==> config.mk <==
export PLATFORM = ihp-sg13g2
export DESIGN_NAME = dec_block_lock_ctrl_flat
export DESIGN_NICKNAME = d
export VERILOG_FILES = /design/src/rtl/dec_block_lock_ctrl_if.sv /design/src/rtl/dec_block_lock_ctrl.sv /design/src/flat_wrapper.sv
export SDC_FILE = /design/constraint.sdc
export NUM_CORES = 1
export LEC_CHECK = 0
export BUFFER_PORTS_ARGS = -buffer_cell sg13g2_buf_2
export CAP_MARGIN = 20
export CORE_MARGIN = 20
export CORE_UTILIZATION = 58
export DETAILED_ROUTE_END_ITERATION = 6
export HOLD_SLACK_MARGIN = 0.1
export PLACE_DENSITY_LB_ADDON = 0.05
export SYNTH_ARGS = -nofsm -noshare
export SYNTH_HDL_FRONTEND = slang
export SYNTH_SLANG_ARGS = --single-unit
==> constraint.sdc <==
create_clock -name enc_clk -period 1.9 [get_ports enc_clk]
set_clock_uncertainty 0.15 [all_clocks]
set_input_delay 0.38 -clock enc_clk [delete_from_list [all_inputs] [get_ports enc_clk]]
set_output_delay 0.38 -clock enc_clk [all_outputs]
set_load 0.005 [all_outputs]
==> src/rtl/dec_block_lock_ctrl_if.sv <==
// Handshake bundle between link training and the block-lock controller.
// The master drives the symbol headers and controls; the slave (the controller) returns lock status.
interface dec_block_lock_ctrl_if;
  logic       link_en;
  logic [1:0] gen_speed;
  logic       sym_valid;
  logic [3:0] lane_0_hdr;
  logic [3:0] lane_1_hdr;
  logic       enable_dec;
  logic       block_lock;
  logic       slip_0;
  logic       slip_1;
  logic       lock_lost;
  logic [1:0] state;
  logic [7:0] relock_count;

  modport master (
    output link_en, gen_speed, sym_valid, lane_0_hdr, lane_1_hdr,
    input  enable_dec, block_lock, slip_0, slip_1, lock_lost, state, relock_count
  );

  modport slave (
    input  link_en, gen_speed, sym_valid, lane_0_hdr, lane_1_hdr,
    output enable_dec, block_lock, slip_0, slip_1, lock_lost, state, relock_count
  );
endinterface

==> src/rtl/dec_block_lock_ctrl.sv <==
// Two-lane sync-header block-lock controller for Gen2/Gen3/Gen4 decoding.
// Optional macro LOCK_STATS_EN enables the saturating relock_count statistic.
module dec_block_lock_ctrl #(
  parameter int LOCK_CNT  = 64,
  parameter int WINDOW    = 1024,
  parameter int BAD_LIMIT = 16,
  parameter int SLIP_WAIT = 4
) (
  input  logic                  enc_clk,
  input  logic                  rst,
  dec_block_lock_ctrl_if.slave  bus_if
);

  localparam int GOOD_W = $clog2(LOCK_CNT + 1);
  localparam int WIN_W  = $clog2(WINDOW);
  localparam int BAD_W  = $clog2(BAD_LIMIT + 1);
  localparam int WAIT_W = $clog2(SLIP_WAIT + 1);

  typedef enum logic [1:0] {
    ST_IDLE      = 2'b00,
    ST_HUNT      = 2'b01,
    ST_SLIP_WAIT = 2'b10,
    ST_LOCKED    = 2'b11
  } state_t;

  state_t              state_q;
  logic [GOOD_W-1:0]   good_cnt_q;
  logic [WIN_W-1:0]    win_cnt_q;
  logic [BAD_W-1:0]    bad_cnt_q;
  logic [WAIT_W-1:0]   wait_cnt_q;
  logic [1:0]          gen_prev_q;
  logic                enable_dec_q;
  logic                block_lock_q;
  logic                slip_0_q;
  logic                slip_1_q;
  logic                lock_lost_q;

  logic                lane0_ok;
  logic                lane1_ok;
  logic                sym_good;
  logic                slip_allowed;
  logic                gen_changed;
  logic [BAD_W-1:0]    bad_cnt_d;
  logic                win_last;
  logic                lose_lock;

  always_comb begin
    lane0_ok     = 1'b0;
    lane1_ok     = 1'b0;
    slip_allowed = 1'b0;
    case (bus_if.gen_speed)
      2'b10: begin
        lane0_ok     = (bus_if.lane_0_hdr[1:0] == 2'b01) || (bus_if.lane_0_hdr[1:0] == 2'b10);
        lane1_ok     = (bus_if.lane_1_hdr[1:0] == 2'b01) || (bus_if.lane_1_hdr[1:0] == 2'b10);
        slip_allowed = 1'b1;
      end
      2'b01: begin
        lane0_ok     = (bus_if.lane_0_hdr == 4'b0101) || (bus_if.lane_0_hdr == 4'b1010);
        lane1_ok     = (bus_if.lane_1_hdr == 4'b0101) || (bus_if.lane_1_hdr == 4'b1010);
        slip_allowed = 1'b1;
      end
      2'b00: begin
        lane0_ok = 1'b1;
        lane1_ok = 1'b1;
      end
      default: begin
        lane0_ok = 1'b0;
        lane1_ok = 1'b0;
      end
    endcase
    sym_good    = lane0_ok && lane1_ok;
    gen_changed = (bus_if.gen_speed != gen_prev_q);
    win_last    = (win_cnt_q == WIN_W'(WINDOW - 1));
    bad_cnt_d   = bad_cnt_q;
    if (!sym_good && (bad_cnt_q != BAD_W'(BAD_LIMIT))) begin
      bad_cnt_d = bad_cnt_q + 1'b1;
    end
    // Every way out of LOCKED; shared by the FSM and the relock statistic.
    lose_lock = (state_q == ST_LOCKED) &&
                (!bus_if.link_en || gen_changed ||
                 (bus_if.sym_valid && (bad_cnt_d == BAD_W'(BAD_LIMIT))));
  end

  always_ff @(posedge enc_clk or posedge rst) begin
    if (rst) begin
      state_q      <= ST_IDLE;
      good_cnt_q   <= '0;
      win_cnt_q    <= '0;
      bad_cnt_q    <= '0;
      wait_cnt_q   <= '0;
      gen_prev_q   <= 2'b00;
      enable_dec_q <= 1'b0;
      block_lock_q <= 1'b0;
      slip_0_q     <= 1'b0;
      slip_1_q     <= 1'b0;
      lock_lost_q  <= 1'b0;
    end else begin
      gen_prev_q  <= bus_if.gen_speed;
      slip_0_q    <= 1'b0;
      slip_1_q    <= 1'b0;
      lock_lost_q <= lose_lock;

      if (!bus_if.link_en) begin
        state_q      <= ST_IDLE;
        good_cnt_q   <= '0;
        win_cnt_q    <= '0;
        bad_cnt_q    <= '0;
        wait_cnt_q   <= '0;
        enable_dec_q <= 1'b0;
        block_lock_q <= 1'b0;
      end else if ((state_q != ST_IDLE) && gen_changed) begin
        state_q      <= ST_HUNT;
        good_cnt_q   <= '0;
        win_cnt_q    <= '0;
        bad_cnt_q    <= '0;
        wait_cnt_q   <= '0;
        enable_dec_q <= 1'b0;
        block_lock_q <= 1'b0;
      end else begin
        case (state_q)
          ST_IDLE: begin
            good_cnt_q <= '0;
            win_cnt_q  <= '0;
            bad_cnt_q  <= '0;
            wait_cnt_q <= '0;
            state_q    <= ST_HUNT;
          end

          ST_HUNT: begin
            if (bus_if.sym_valid) begin
              if (sym_good) begin
                if (good_cnt_q >= GOOD_W'(LOCK_CNT - 1)) begin
                  good_cnt_q   <= GOOD_W'(LOCK_CNT);
                  win_cnt_q    <= '0;
                  bad_cnt_q    <= '0;
                  state_q      <= ST_LOCKED;
                  enable_dec_q <= 1'b1;
                  block_lock_q <= 1'b1;
                end else begin
                  good_cnt_q <= good_cnt_q + 1'b1;
                end
              end else begin
                good_cnt_q <= '0;
                wait_cnt_q <= '0;
                slip_0_q   <= slip_allowed && !lane0_ok;
                slip_1_q   <= slip_allowed && !lane1_ok;
                state_q    <= ST_SLIP_WAIT;
              end
            end
          end

          // The aligner needs a few cycles to apply the slip, so headers are ignored here.
          ST_SLIP_WAIT: begin
            if (wait_cnt_q >= WAIT_W'(SLIP_WAIT - 1)) begin
              wait_cnt_q <= '0;
              good_cnt_q <= '0;
              state_q    <= ST_HUNT;
            end else begin
              wait_cnt_q <= wait_cnt_q + 1'b1;
            end
          end

          ST_LOCKED: begin
            if (bus_if.sym_valid) begin
              if (bad_cnt_d == BAD_W'(BAD_LIMIT)) begin
                state_q      <= ST_HUNT;
                good_cnt_q   <= '0;
                win_cnt_q    <= '0;
                bad_cnt_q    <= '0;
                enable_dec_q <= 1'b0;
                block_lock_q <= 1'b0;
              end else if (win_last) begin
                win_cnt_q <= '0;
                bad_cnt_q <= '0;
              end else begin
                win_cnt_q <= win_cnt_q + 1'b1;
                bad_cnt_q <= bad_cnt_d;
              end
            end
          end

          default: state_q <= ST_IDLE;
        endcase
      end
    end
  end

`ifdef LOCK_STATS_EN
  logic [7:0] relock_q;

  always_ff @(posedge enc_clk or posedge rst) begin
    if (rst) begin
      relock_q <= 8'd0;
    end else if (lose_lock && (relock_q != 8'hFF)) begin
      relock_q <= relock_q + 8'd1;
    end
  end

  assign bus_if.relock_count = relock_q;
`else
  assign bus_if.relock_count = 8'd0;
`endif

  assign bus_if.enable_dec = enable_dec_q;
  assign bus_if.block_lock = block_lock_q;
  assign bus_if.slip_0     = slip_0_q;
  assign bus_if.slip_1     = slip_1_q;
  assign bus_if.lock_lost  = lock_lost_q;
  assign bus_if.state      = state_q;

endmodule

==> src/flat_wrapper.sv <==
// flat-port wrapper written by rule: the top's interface ports become plain ports
module dec_block_lock_ctrl_flat 
#(
  parameter int LOCK_CNT  = 64,
  parameter int WINDOW    = 1024,
  parameter int BAD_LIMIT = 16,
  parameter int SLIP_WAIT = 4
)
  (enc_clk, rst, bus_if_link_en, bus_if_gen_speed, bus_if_sym_valid, bus_if_lane_0_hdr, bus_if_lane_1_hdr, bus_if_enable_dec, bus_if_block_lock, bus_if_slip_0, bus_if_slip_1, bus_if_lock_lost, bus_if_state, bus_if_relock_count);
  dec_block_lock_ctrl_if bus_if_i ();
  input  logic enc_clk;
  input  logic rst;
  input wire logic [$bits(bus_if_i.link_en)-1:0] bus_if_link_en;
  input wire logic [$bits(bus_if_i.gen_speed)-1:0] bus_if_gen_speed;
  input wire logic [$bits(bus_if_i.sym_valid)-1:0] bus_if_sym_valid;
  input wire logic [$bits(bus_if_i.lane_0_hdr)-1:0] bus_if_lane_0_hdr;
  input wire logic [$bits(bus_if_i.lane_1_hdr)-1:0] bus_if_lane_1_hdr;
  output wire logic [$bits(bus_if_i.enable_dec)-1:0] bus_if_enable_dec;
  output wire logic [$bits(bus_if_i.block_lock)-1:0] bus_if_block_lock;
  output wire logic [$bits(bus_if_i.slip_0)-1:0] bus_if_slip_0;
  output wire logic [$bits(bus_if_i.slip_1)-1:0] bus_if_slip_1;
  output wire logic [$bits(bus_if_i.lock_lost)-1:0] bus_if_lock_lost;
  output wire logic [$bits(bus_if_i.state)-1:0] bus_if_state;
  output wire logic [$bits(bus_if_i.relock_count)-1:0] bus_if_relock_count;
  assign bus_if_i.link_en = bus_if_link_en;
  assign bus_if_i.gen_speed = bus_if_gen_speed;
  assign bus_if_i.sym_valid = bus_if_sym_valid;
  assign bus_if_i.lane_0_hdr = bus_if_lane_0_hdr;
  assign bus_if_i.lane_1_hdr = bus_if_lane_1_hdr;
  assign bus_if_enable_dec = bus_if_i.enable_dec;
  assign bus_if_block_lock = bus_if_i.block_lock;
  assign bus_if_slip_0 = bus_if_i.slip_0;
  assign bus_if_slip_1 = bus_if_i.slip_1;
  assign bus_if_lock_lost = bus_if_i.lock_lost;
  assign bus_if_state = bus_if_i.state;
  assign bus_if_relock_count = bus_if_i.relock_count;
  dec_block_lock_ctrl #(.LOCK_CNT(LOCK_CNT), .WINDOW(WINDOW), .BAD_LIMIT(BAD_LIMIT), .SLIP_WAIT(SLIP_WAIT)) u_core (.enc_clk(enc_clk), .rst(rst), .bus_if(bus_if_i));
endmodule
Yosys cells after proc, flatten, opt, wreduce, memory -nomap -nowiden
Index checks and enable logic that the tools add are counted.
W data, S select, Z words.
- bits in registers: 33
- input bits: 14
- output and inout port bits: 15
- word-level logic and storage cells: 134
- add/sub/neg operators: 4
- magnitude comparators: 2
- equality and inequality tests: 28
- multiplexer cells: 64
- reduce and logical (&&, ||, !) cells: 26
- operators with widths (cell ; count):
    $mux W10 ; 8
    $mux W7 ; 8
    $mux W5 ; 9
    $pmux W10 S3 ; 1
    $pmux W7 S4 ; 1
    $mux W1 ; 18
    $mux W2 ; 8
    $mux W3 ; 5
    $pmux W5 S3 ; 1
    $ne A4 B2 Y1 const B ; 3
    $ne A4 B4 Y1 const B ; 3
    $add A10 B1 Y10 const B ; 1
    $eq A10 B10 Y1 const B ; 1
    $eq A2 B2 Y1 const B ; 5
    $ne A5 B1 Y1 const B ; 2
    $ne A5 B5 Y1 const B ; 2
    $reduce_and A5 Y1 ; 2
    $pmux W3 S3 ; 1
    $eq A2 B1 Y1 const B ; 4
    $eq A4 B3 Y1 const B ; 2
    $eq A4 B4 Y1 const B ; 2
    $pmux W2 S4 ; 1
    $add A7 B1 Y7 const B ; 1
    $ge A7 B6 Y1 const B ; 1
    18 further kinds ; 34

Depth between registers and ports, before layout
Gate-level depths: netlist of the first run.
- depth after elaboration: 13
- depth in mapped cells: 9
- mapped depth without buffers: 7

Worst setup path before layout of the first run
No wires, ideal clock.
- path type: input to register
- start point: in bus_if_lane_0_hdr[1]
- end point: reg u_core.bad_cnt_q[1]
- arrival time: 1.404 ns
- required time: 1.633 ns
- path slack: 0.229 ns
- stages on the path: 9
- buffers on the path: 2
- cell sequence: nand2b_1 > nor3_1 > a221oi_1 > nor4_1 > nor2b_1 > buf_2 > buf_2 > nor4_1 > a21o_1
- word-level cells in the longest chain between the ends: 13
- elaborated cells on any way between the ends: 20
- those cells by class: eq/ne (6); mux (8); reduce/logical (6)
- RTL lines (element ; line ; source):
    start: declaration ; flat_wrapper.sv:16 ; input wire logic [$bits(bus_if_i.lane_0_hdr)-1:0] bus_if_lane_0_hdr;
    $eq A4 B3 Y1, or another cell as far along ; dec_block_lock_ctrl.sv:58 ; lane0_ok = (bus_if.lane_0_hdr == 4'b0101) || (bus_if.lane_0_hdr == 4'b1010);
    $logic_or A1 B1 Y1 (on tied branches) ; dec_block_lock_ctrl.sv:58, dec_block_lock_ctrl.sv:53 ;
    $pmux W1 S3 (*) ; dec_block_lock_ctrl.sv:51 ; case (bus_if.gen_speed)
    $logic_and A1 B1 Y1 (*) ; dec_block_lock_ctrl.sv:71 ; sym_good = lane0_ok && lane1_ok;
    $logic_not A1 Y1 ; dec_block_lock_ctrl.sv:75 ; if (!sym_good && (bad_cnt_q != BAD_W'(BAD_LIMIT))) begin
    $logic_and A1 B1 Y1 ; dec_block_lock_ctrl.sv:75 ;
    $mux W5 ; dec_block_lock_ctrl.sv:75 ;
    $eq A5 B5 Y1 / $mux W5 (equally long branches) ; dec_block_lock_ctrl.sv:165, dec_block_lock_ctrl.sv:172 ;
    $mux W5 ; dec_block_lock_ctrl.sv:165 ; if (bad_cnt_d == BAD_W'(BAD_LIMIT)) begin
    $mux W5 ; dec_block_lock_ctrl.sv:164 ; if (bus_if.sym_valid) begin
    $pmux W5 S3 ; dec_block_lock_ctrl.sv:120 ; case (state_q)
    $mux W5 ; dec_block_lock_ctrl.sv:111 ; end else if ((state_q != ST_IDLE) && gen_changed) begin
    $mux W5 ; dec_block_lock_ctrl.sv:103 ; if (!bus_if.link_en) begin
    end signal: assignment ; dec_block_lock_ctrl.sv:177 ; bad_cnt_q <= bad_cnt_d;
    end: declaration ; dec_block_lock_ctrl.sv:29 ; logic [BAD_W-1:0] bad_cnt_q;
Mark *: on every way between the ends. The rest lies on a longest branch, timed or not. The select of a mux whose other input is x is not followed.
A chain may end at the register's enable or synchronous reset.

Worst setup path after layout of the first run
- start point: in bus_if_gen_speed[1]
- end point: reg u_core.win_cnt_q[5]
- word-level cells in the longest chain between the ends: 12
- elaborated cells on any way between the ends: 23
- those cells by class: eq/ne (9); mux (8); reduce/logical (6)
- RTL lines (element ; line ; source):
    start: declaration ; flat_wrapper.sv:14 ; input wire logic [$bits(bus_if_i.gen_speed)-1:0] bus_if_gen_speed;
    $eq A2 B1 Y1, or another cell as far along ; dec_block_lock_ctrl.sv:51 ;
    $pmux W1 S3 ; dec_block_lock_ctrl.sv:51 ;
    $logic_and A1 B1 Y1 ; dec_block_lock_ctrl.sv:71 ;
    $logic_not A1 Y1 ; dec_block_lock_ctrl.sv:75 ;
    $logic_and A1 B1 Y1 ; dec_block_lock_ctrl.sv:75 ;
    $mux W5 ; dec_block_lock_ctrl.sv:75 ;
    $eq A5 B5 Y1 ; dec_block_lock_ctrl.sv:165 ;
    $mux W10 ; dec_block_lock_ctrl.sv:165 ;
    $mux W10 ; dec_block_lock_ctrl.sv:164 ;
    $pmux W10 S3 ; dec_block_lock_ctrl.sv:120 ;
    $mux W10 ; dec_block_lock_ctrl.sv:111 ;
    $mux W10 ; dec_block_lock_ctrl.sv:103 ;
    end signal: assignment ; dec_block_lock_ctrl.sv:176 ; win_cnt_q <= win_cnt_q + 1'b1;
    end: declaration ; dec_block_lock_ctrl.sv:28 ; logic [WIN_W-1:0] win_cnt_q;
Parallel ways exist; a longest one is shown, timed or not. The select of a mux whose other input is x is not followed.

==> qor.yml, run 1 <==
die:
  rows: 19
  start_util_pct: 63.4
  tap_cells: 0
  dieArea_um2: 14000
  pin_count: 29
  dieWidth_um: 118
  die_h_um: 118
  core_um2: 5580
layout:
  diodes: 0
  area_delta_synth_final_pct: 11.8
  layout-drive-gt1-share_pct: 13.1
  nets: 299
  layout_commonest_cell: "dfrbpq_1"
  final_util_pct: 70.9
  design_area_um2: 3960
  final_cell_mix: "dfrbpq_1 (32), o21ai_1 (24), buf_2 (22)"
worst_setup_path:
  crit_chain: "buf_2 -> nand2b_1 -> o21ai_1 -> a221oi_1 -> nor4_2 -> nor2b_1 -> buf_1 -> nor4_1 -> a21o_1"
  cp-start-kind: "input port"
  cp_slowest_stage_delay_ps: 200
  path_depth: 9
  critPathBufInv: 2
  crit_type: "in2reg"
  cp_max_fo: 8
  arrival_ps: 1650
  r2r.worst_path.cells: 7
  endpoint_kind: "register"
  crit_slowest_cell: "nor4_2"
  cp.required_ps: 1850
  cp_top_family: "simple AND/OR/NAND/NOR gates"
clock_tree:
  htreeDepth: 3
  postCtsSetupRepairBufs: 0
  insertion_delay_ps: 220
  cts_tree: "built"
  cts_max_path_buffers: 2
  cts-root-buf: "buf_4"
  cts_num_sinks: 32
  cts_buffers: 9
  clk_pin_slew_ps: 30
place:
  dp_hpwl_mm: 4.70
  gp_congestion: 0.509
  io_buffers: 20
  dpl_cell_area_um2: 3820
run:
  maxCapViolations: 0
hold_path:
  hold_class: "reg2reg"
  hold_depth: 2
global_routing:
  grt_pass1_vias: 1766
  track_usage_pct: 6.68
  grt_max_degree: 9
  grt_pass1_wl_mm: 10.5
  gr-total-overflow: 0
  grt_antenna_before_repair: 0
logic_synthesis:
  yosysUniqueCellTypes: 32
  synth-compound-area-share_pct: 17.7
  ys.warnings.count: 1
  synth_mux_area_share_pct: 1.02
  synth_ff_type: "dfrbpq_1"
  syn_inst: 242
  yosys.area_share.xor_xnor_pct: 1.23
  synth.avg_cell_area_um2: 14.6
  synthSimpleGateAreaFrac_pct: 29.1
  yosysSeqAreaShare_pct: 44.3
  synth_comb_area_leader: "simple AND/OR/NAND/NOR gates"
  post_synth_instance_area_um2: 3540
  ys_seq_elements: 32
timing:
  fin_hold_ws_ps: 139
  fin_crit_ps: 1700
  slew_viol_final: 0
  setup_viol: 0
  hold_violations: 0
  clock.fmax_mhz: 587
  post-route-period-util_pct: 89.7
  rsz0062_at_grt: "false"
  relSlewSlack_pct: 87.1
  tightest_slew_ps: 324
  drv_fanout: 0
power_and_ir_drop:
  power_uw: 1360
  p_leak_uw: 0.114
  ir_drop_mv: 3.59
  p_per_area_nw_per_um2: 343
route:
  drcViolationCount: 0
  viasPerCell: 6.26
  antenna_left: 0
  wire_per_inst_um: 22.0
  vias: 1772
  wl_mm: 6.22
  drt_iter0_drc: 120
  dr.pass1.iters: 4
outcome:
  outcome: "completed"
==> timing repair <==
item / CTS / global route
resized for setup: 0 / 1
hold buffers: 0 / 0
setup endpoints to repair: 0 / 1
==> path summary, 6_finish.rpt <==
| path | from | end | slack [ps] |
|---|---|---|---|
| max | bus_if_gen_speed[1] | u_core.win_cnt_q[5] | 200 |
| min | u_core.bad_cnt_q[4] | u_core.bad_cnt_q[4] | 140 |
| max reg2reg | u_core.good_cnt_q[0] | u_core.win_cnt_q[5] | 200 |
| min reg2reg | u_core.bad_cnt_q[4] | u_core.bad_cnt_q[4] | 140 |
| max in group asynchronous | rst | u_core.bad_cnt_q[2] | 970 |
| min in group asynchronous | rst | u_core.win_cnt_q[6] | 340 |
==> logic make-up (layout without fill, tap and decap cells) <==
group | after synthesis | in the layout
compound gates | 60 | 60
mux | 2 | 2
other cells | 1 | 8
xor+xnor | 3 | 3
buf+inv | 35 | 69
simple gates | 109 | 109
flops | 32 | 32
==> area by class of cell <==
class	count	area, um2
Clock buffer	9	131
Fill cell	296	1630
Inverter	20	109
Multi-Input combinational cell	174	1750
Sequential cell	32	1570
Tie cell	8	58.1
Timing Repair Buffer	40	347
==> stage by stage <==
step / setup WS, ps / std cells / setup TNS (ps)
floorplan: 229 / 249 / 0
global placement: 9.49 / 274 / 0
detailed placement: -4.34 / 274 / -8.37
CTS: 135 / 283 / 0
global route: 69.9 / 283 / 0
finish: 196 / 283 / 0
==> metal layers <==
layer	up-vias	routed length, um	GRT usage [%]
Metal5	-	0	0
Metal2	795	3480	17.9
Metal3	32	2620	9.90
Metal1	945	-	-
Metal4	0	115	0
==> flip-flops by register name, indices dropped and copies added, names as in the netlist <==
| signal | flops |
|---|---|
| u_core.bus_if.lock_lost | 1 |
| u_core.bus_if.state | 2 |
| u_core.gen_prev_q | 2 |
| u_core.bad_cnt_q | 5 |
| u_core.good_cnt_q | 7 |
| u_core.bus_if.slip_1 | 1 |
| u_core.win_cnt_q | 10 |
| u_core.bus_if.enable_dec | 1 |
| u_core.wait_cnt_q | 2 |
| u_core.bus_if.slip_0 | 1 |
==> Yosys cell counts (all sizes together) (4+ instances only) <==
| cell type | n | share of area (%) |
|---|---|---|
| a21oi | 15 | 4.0 |
| a21o | 17 | 6.1 |
| nor3 | 4 | 1.0 |
| nand3 | 16 | 4.1 |
| buf | 15 | 3.4 |
| nor2 | 11 | 2.3 |
| or2 | 4 | 1.0 |
| dfrbpq | 32 | 44 |
| o21ai | 24 | 6.1 |
| nand2b | 13 | 3.5 |
| and2 | 5 | 1.3 |
| nor4 | 16 | 5.2 |
| nand2 | 20 | 4.2 |
| nor2b | 7 | 1.8 |
| inv | 20 | 3.1 |
==> where the power goes <==
part | total [uW] | switching, uW | internal, uW
registers | 923 | 6.06 | 917
logic | 105 | 63.4 | 41.6
clock network | 328 | 155 | 173
==> tightest hold or removal path, delay by kind of cell, from the launching register on <==
family | cells | cell delay (ps)
compound gates | 1 | 30
flops | 1 | 190
buf+inv | 1 | 40
Power figures use the tool's default switching activity.
==> run 2, diff against run 1 <==
CORE_UTILIZATION = 62   (was 58)
clock period = 2.15 ns   (was 1.9 ns; I/O delays follow)
==> qor.yml, run 2 (synthesized netlist as in run 1, its figures left out) <==
outcome:
  outcome: "completed"
timing:
  rsz0062_at_grt: "false"
  drv_fanout: 0
  tns_ps: 0
  slew_viol_final: 0
  relSlewSlack_pct: 83.9
  setup_viol: 0
  hold_violations: 0
  clock.fmax_mhz: 528
  post-route-period-util_pct: 88.1
  tightest_slew_ps: 404
  fin_crit_ps: 1890
global_routing:
  track_usage_pct: 6.81
  metal3_usage_pct: 10.3
  busiest_layer: "Metal2"
  gr-total-overflow: 0
  grt_pass1_vias: 1820
  grt_antenna_before_repair: 0
  use_metal2_pct: 17.9
  grt_max_degree: 9
  gr-usage-metal4_pct: 0
  grt_pass1_wl_mm: 10.5
route:
  viasPerCell: 6.53
  vias: 1796
  drcViolationCount: 0
  metal4WireLength_um: 93
  dr.pass1.iters: 4
  wl_metal3_mm: 2.71
  drt_iter0_drc: 66
  wl_metal2_mm: 3.34
  antenna_left: 0
  wire_per_inst_um: 22.3
  wl_mm: 6.15
worst_setup_path:
  timing.rr.end: "u_core.bad_cnt_q[1]"
  r2r_slack_ps: 440
  endpoint_kind: "register"
  r2r.worst_path.cells: 7
  cp_max_fo: 8
  arrival_ps: 1850
  cp-start-kind: "input port"
  crit_type: "in2reg"
  r2r_start: "u_core.good_cnt_q[0]"
  cp.required_ps: 2110
power_and_ir_drop:
  p_sw_share_pct: 16.6
  p_int_uw: 996
  ir_drop_mv: 1.69
  p_leak_uw: 0.112
  combPwrFrac_pct: 7.4
  p_per_area_nw_per_um2: 309
  pwr-share-clk_pct: 24.3
  p_switching_uw: 199
  seqPwrFrac_pct: 68.2
  power_uw: 1200
hold_path:
  hold_class: "reg2reg"
  hold_path_end: "u_core.bad_cnt_q[4]"
  hold_depth: 2
  worstHoldStart: "u_core.bad_cnt_q[4]"
layout:
  nFillCells: 267
  area_delta_synth_final_pct: 9.27
  largestRegisters: "u_core.win_cnt_q (10), u_core.good_cnt_q (7), u_core.bad_cnt_q (5)"
  largest_register_ffs: 10
  register_area_um2: 1570
  regMostFlops: "u_core.win_cnt_q"
  design_area_um2: 3870
  final_cell_mix: "dfrbpq_1 (32), o21ai_1 (24), inv_1 (20), buf_2 (20), nand2_1 (19)"
  diodes: 0
  layout-drive-gt1-share_pct: 12.0
  layout_commonest_cell: "dfrbpq_1"
  final_cells: 275
  multiInputGateArea_um2: 1740
  nets: 291
clock_tree:
  hold_buffers: 0
  cts_tree: "built"
  cts_buffers: 9
  insertion_delay_ps: 230
  ctsResizeCount: 0
  htreeDepth: 3
  clk_pin_slew_ps: 40
  cts_max_path_buffers: 2
  postCtsSetupRepairBufs: 0
  cts-root-buf: "buf_4"
  cts_num_sinks: 32
die:
  start_util_pct: 65.4
  rows: 19
  core_um2: 5410
  dieArea_um2: 13400
  pin_count: 29
  die_h_um: 116
  tap_cells: 0
  dieWidth_um: 116
place:
  dpl_cell_area_um2: 3740
  dp.cells: 266
  io_buffers: 20
  dp_hpwl_mm: 4.70
  gp_congestion: 0.500
run:
  maxCapViolations: 0
## run 2: cell count changes in the layout (fill, tap and decap cells not counted)
| cell | before | now |
|---|---|---|
| buf_1 | 17 | 12 |
| buf_2 | 22 | 20 |
| buf_8 | 1 | 0 |
| nor4_1 | 14 | 15 |
| nor4_2 | 2 | 1 |
## run 2: power groups by stage
stage	combinational [uW]	clock, uW	sequential, uW
after CTS	87.5	292	816
after detailed placement	87.0	0	824
after global routing	101	316	816
final	89.0	290	816
after global placement	85.3	0	824
after floorplan	59.5	0	823
## run 2: layout make-up
class	instances	share of cell area [%]
Sequential cell	32	40.5
Clock buffer	9	3.38
Multi-Input combinational cell	174	44.9
Inverter	20	2.81
Timing Repair Buffer	32	6.94
Tie cell	8	1.50
## run 2: critical path: stages
cell	delay, ps
buf_2	100
nand2b_1	100
o21ai_1	100
a221oi_1	170
o21ai_1	320
nand2_2	200
buf_1	170
nor4_1	150
a21o_1	100
## run 2: per-layer routing
layer,vias to the layer above,part of all wire (%)
Metal5,-,0
Metal4,0,1.5
Metal3,28,44
Metal2,839,54
Metal1,929,-
## run 2: worst max-delay path by stage
stage | cells after the start | startpoint | slack (ps) | end
6_report | 9 | bus_if_gen_speed[1] | 260 | u_core.win_cnt_q[8]
5_1_grt | 9 | bus_if_gen_speed[1] | 120 | u_core.win_cnt_q[1]
4_1_cts | 9 | bus_if_gen_speed[1] | 300 | u_core.win_cnt_q[8]
3_5_place_dp | 9 | bus_if_gen_speed[1] | 80 | u_core.win_cnt_q[8]
3_3_place_gp | 9 | bus_if_lane_1_hdr[1] | 160 | u_core.win_cnt_q[3]
2_1_floorplan | 9 | bus_if_lane_0_hdr[1] | 430 | u_core.bad_cnt_q[1]
## run 2: stage by stage
| step | utilization [%] | hold slack, ps | setup WS [ps] |
|---|---|---|---|
| after global routing | 71.5 | 157 | 120 |
| after detailed placement | 69.1 | 131 | 75.1 |
| final | 71.5 | 142 | 256 |
| after CTS | 71.5 | 143 | 303 |
| after floorplan | - | 106 | 429 |
| after global placement | 69.1 | 125 | 163 |
==> run 3, diff against run 2 <==
CORE_MARGIN = 30   (was 20)
clock period = 2.3 ns   (was 2.15 ns; I/O delays follow)
==> qor.yml, run 3 (synthesized netlist as in run 1, its figures left out) <==
worst_setup_path:
  r2r_slack_ps: 580
  cp.required_ps: 2250
  crit_type: "in2reg"
  cp-start-kind: "input port"
  r2r.worst_path.cells: 7
  endpoint_kind: "register"
  arrival_ps: 1870
  cp_max_fo: 8
die:
  dieWidth_um: 136
  die_h_um: 136
  start_util_pct: 65.9
  tap_cells: 0
  rows: 19
  dieArea_um2: 18400
  pin_count: 29
  core_um2: 5380
route:
  vias: 1734
  drt_iter0_drc: 102
  drcViolationCount: 0
  wl_mm: 6.28
  wire_per_inst_um: 23.0
  viasPerCell: 6.35
  dr.pass1.iters: 4
  antenna_left: 0
timing:
  hold_violations: 0
  post-route-period-util_pct: 83.6
  layout_setup_ws_ps: 376
  relSlewSlack_pct: 85.7
  setup_viol: 0
  rsz0062_at_grt: "false"
  clock.fmax_mhz: 520
  tightest_slew_ps: 359
  drv_fanout: 0
  slew_viol_final: 0
  fin_crit_ps: 1920
  tns_ps: 0
clock_tree:
  cts_num_sinks: 32
  ctsResizeCount: 0
  hold_buffers: 0
  clk_pin_slew_ps: 40
  postCtsSetupRepairBufs: 0
  htreeDepth: 3
  cts_buffers: 9
  insertion_delay_ps: 220
  cts_tree: "built"
  cts_max_path_buffers: 2
  cts-root-buf: "buf_4"
layout:
  layout_commonest_cell: "dfrbpq_1"
  nFillCells: 277
  layout-drive-gt1-share_pct: 12.8
  final_cell_mix: "dfrbpq_1 (32), o21ai_1 (24), buf_2 (21)"
  diodes: 0
  largest_register_ffs: 10
  largestRegisters: "u_core.win_cnt_q (10), u_core.good_cnt_q (7), u_core.bad_cnt_q (5)"
  area_delta_synth_final_pct: 9.12
  regMostFlops: "u_core.win_cnt_q"
  nets: 289
power_and_ir_drop:
  p_per_area_nw_per_um2: 287
  ir_drop_mv: 2.25
  p_leak_uw: 0.108
global_routing:
  gr-total-overflow: 0
  grt_pass1_wl_mm: 10.4
  grt_max_degree: 9
  track_usage_pct: 5.03
  grt_antenna_before_repair: 0
  grt_pass1_vias: 1784
outcome:
  outcome: "completed"
hold_path:
  hold_class: "reg2reg"
  hold_depth: 2
place:
  dp_hpwl_mm: 4.85
  dp_slack_ps: 214
  io_buffers: 20
  gp_congestion: 0.509
run:
  maxCapViolations: 0
[run 3: per-stage QoR]
| stage | total power (uW) | cell area, um2 | std cells | util [%] | hold WS (ps) |
|---|---|---|---|---|---|
| floorplan | 825 | 3590 | 249 | - | 106 |
| global placement | 850 | 3730 | 264 | 69.4 | 128 |
| detailed placement | 851 | 3730 | 264 | 69.4 | 129 |
| CTS | 1110 | 3860 | 273 | 71.9 | 146 |
| global route | 1150 | 3860 | 273 | 71.9 | 163 |
| finish | 1110 | 3860 | 273 | 71.9 | 140 |
[run 3: cell type report]
class	count	area (um2)	share of cell area (%)
timing repair buffer	30	263	6.81
inverter	20	109	2.82
sequential	32	1570	40.6
multi-input combinational	174	1740	44.9
tie	8	58.1	1.50
clock buffer	9	131	3.38
[run 3: critical path, stage by stage]
cell      delay [ps]
buf_2            100
nand2b_1         100
o21ai_1           90
a221oi_1         190
o21ai_1          330
nand2_2          190
buf_4            140
nor4_1           170
a21o_1           120
[run 3: path summary, 6_finish.rpt]
kind,from,endpoint
worst max register to register,u_core.good_cnt_q[0],u_core.win_cnt_q[5]
worst min-delay path,u_core.bad_cnt_q[4],u_core.bad_cnt_q[4]
min in group asynchronous,rst,u_core.good_cnt_q[3]
worst max-delay path,bus_if_gen_speed[1],u_core.win_cnt_q[5]
max in group asynchronous,rst,u_core.wait_cnt_q[0]
worst min register to register,u_core.bad_cnt_q[4],u_core.bad_cnt_q[4]
[run 3: metal layers]
layer   wire length, um  track usage (%)
Metal2             3440             12.8
Metal3             2750             7.84
Metal4               89                0
Metal5                0                0
[run 3: power by group]
group / total (uW) / internal [uW] / switching [uW]
logic: 82.1 / 31.0 / 51.1
clock network: 263 / 143 / 120
registers: 763 / 757 / 5.12
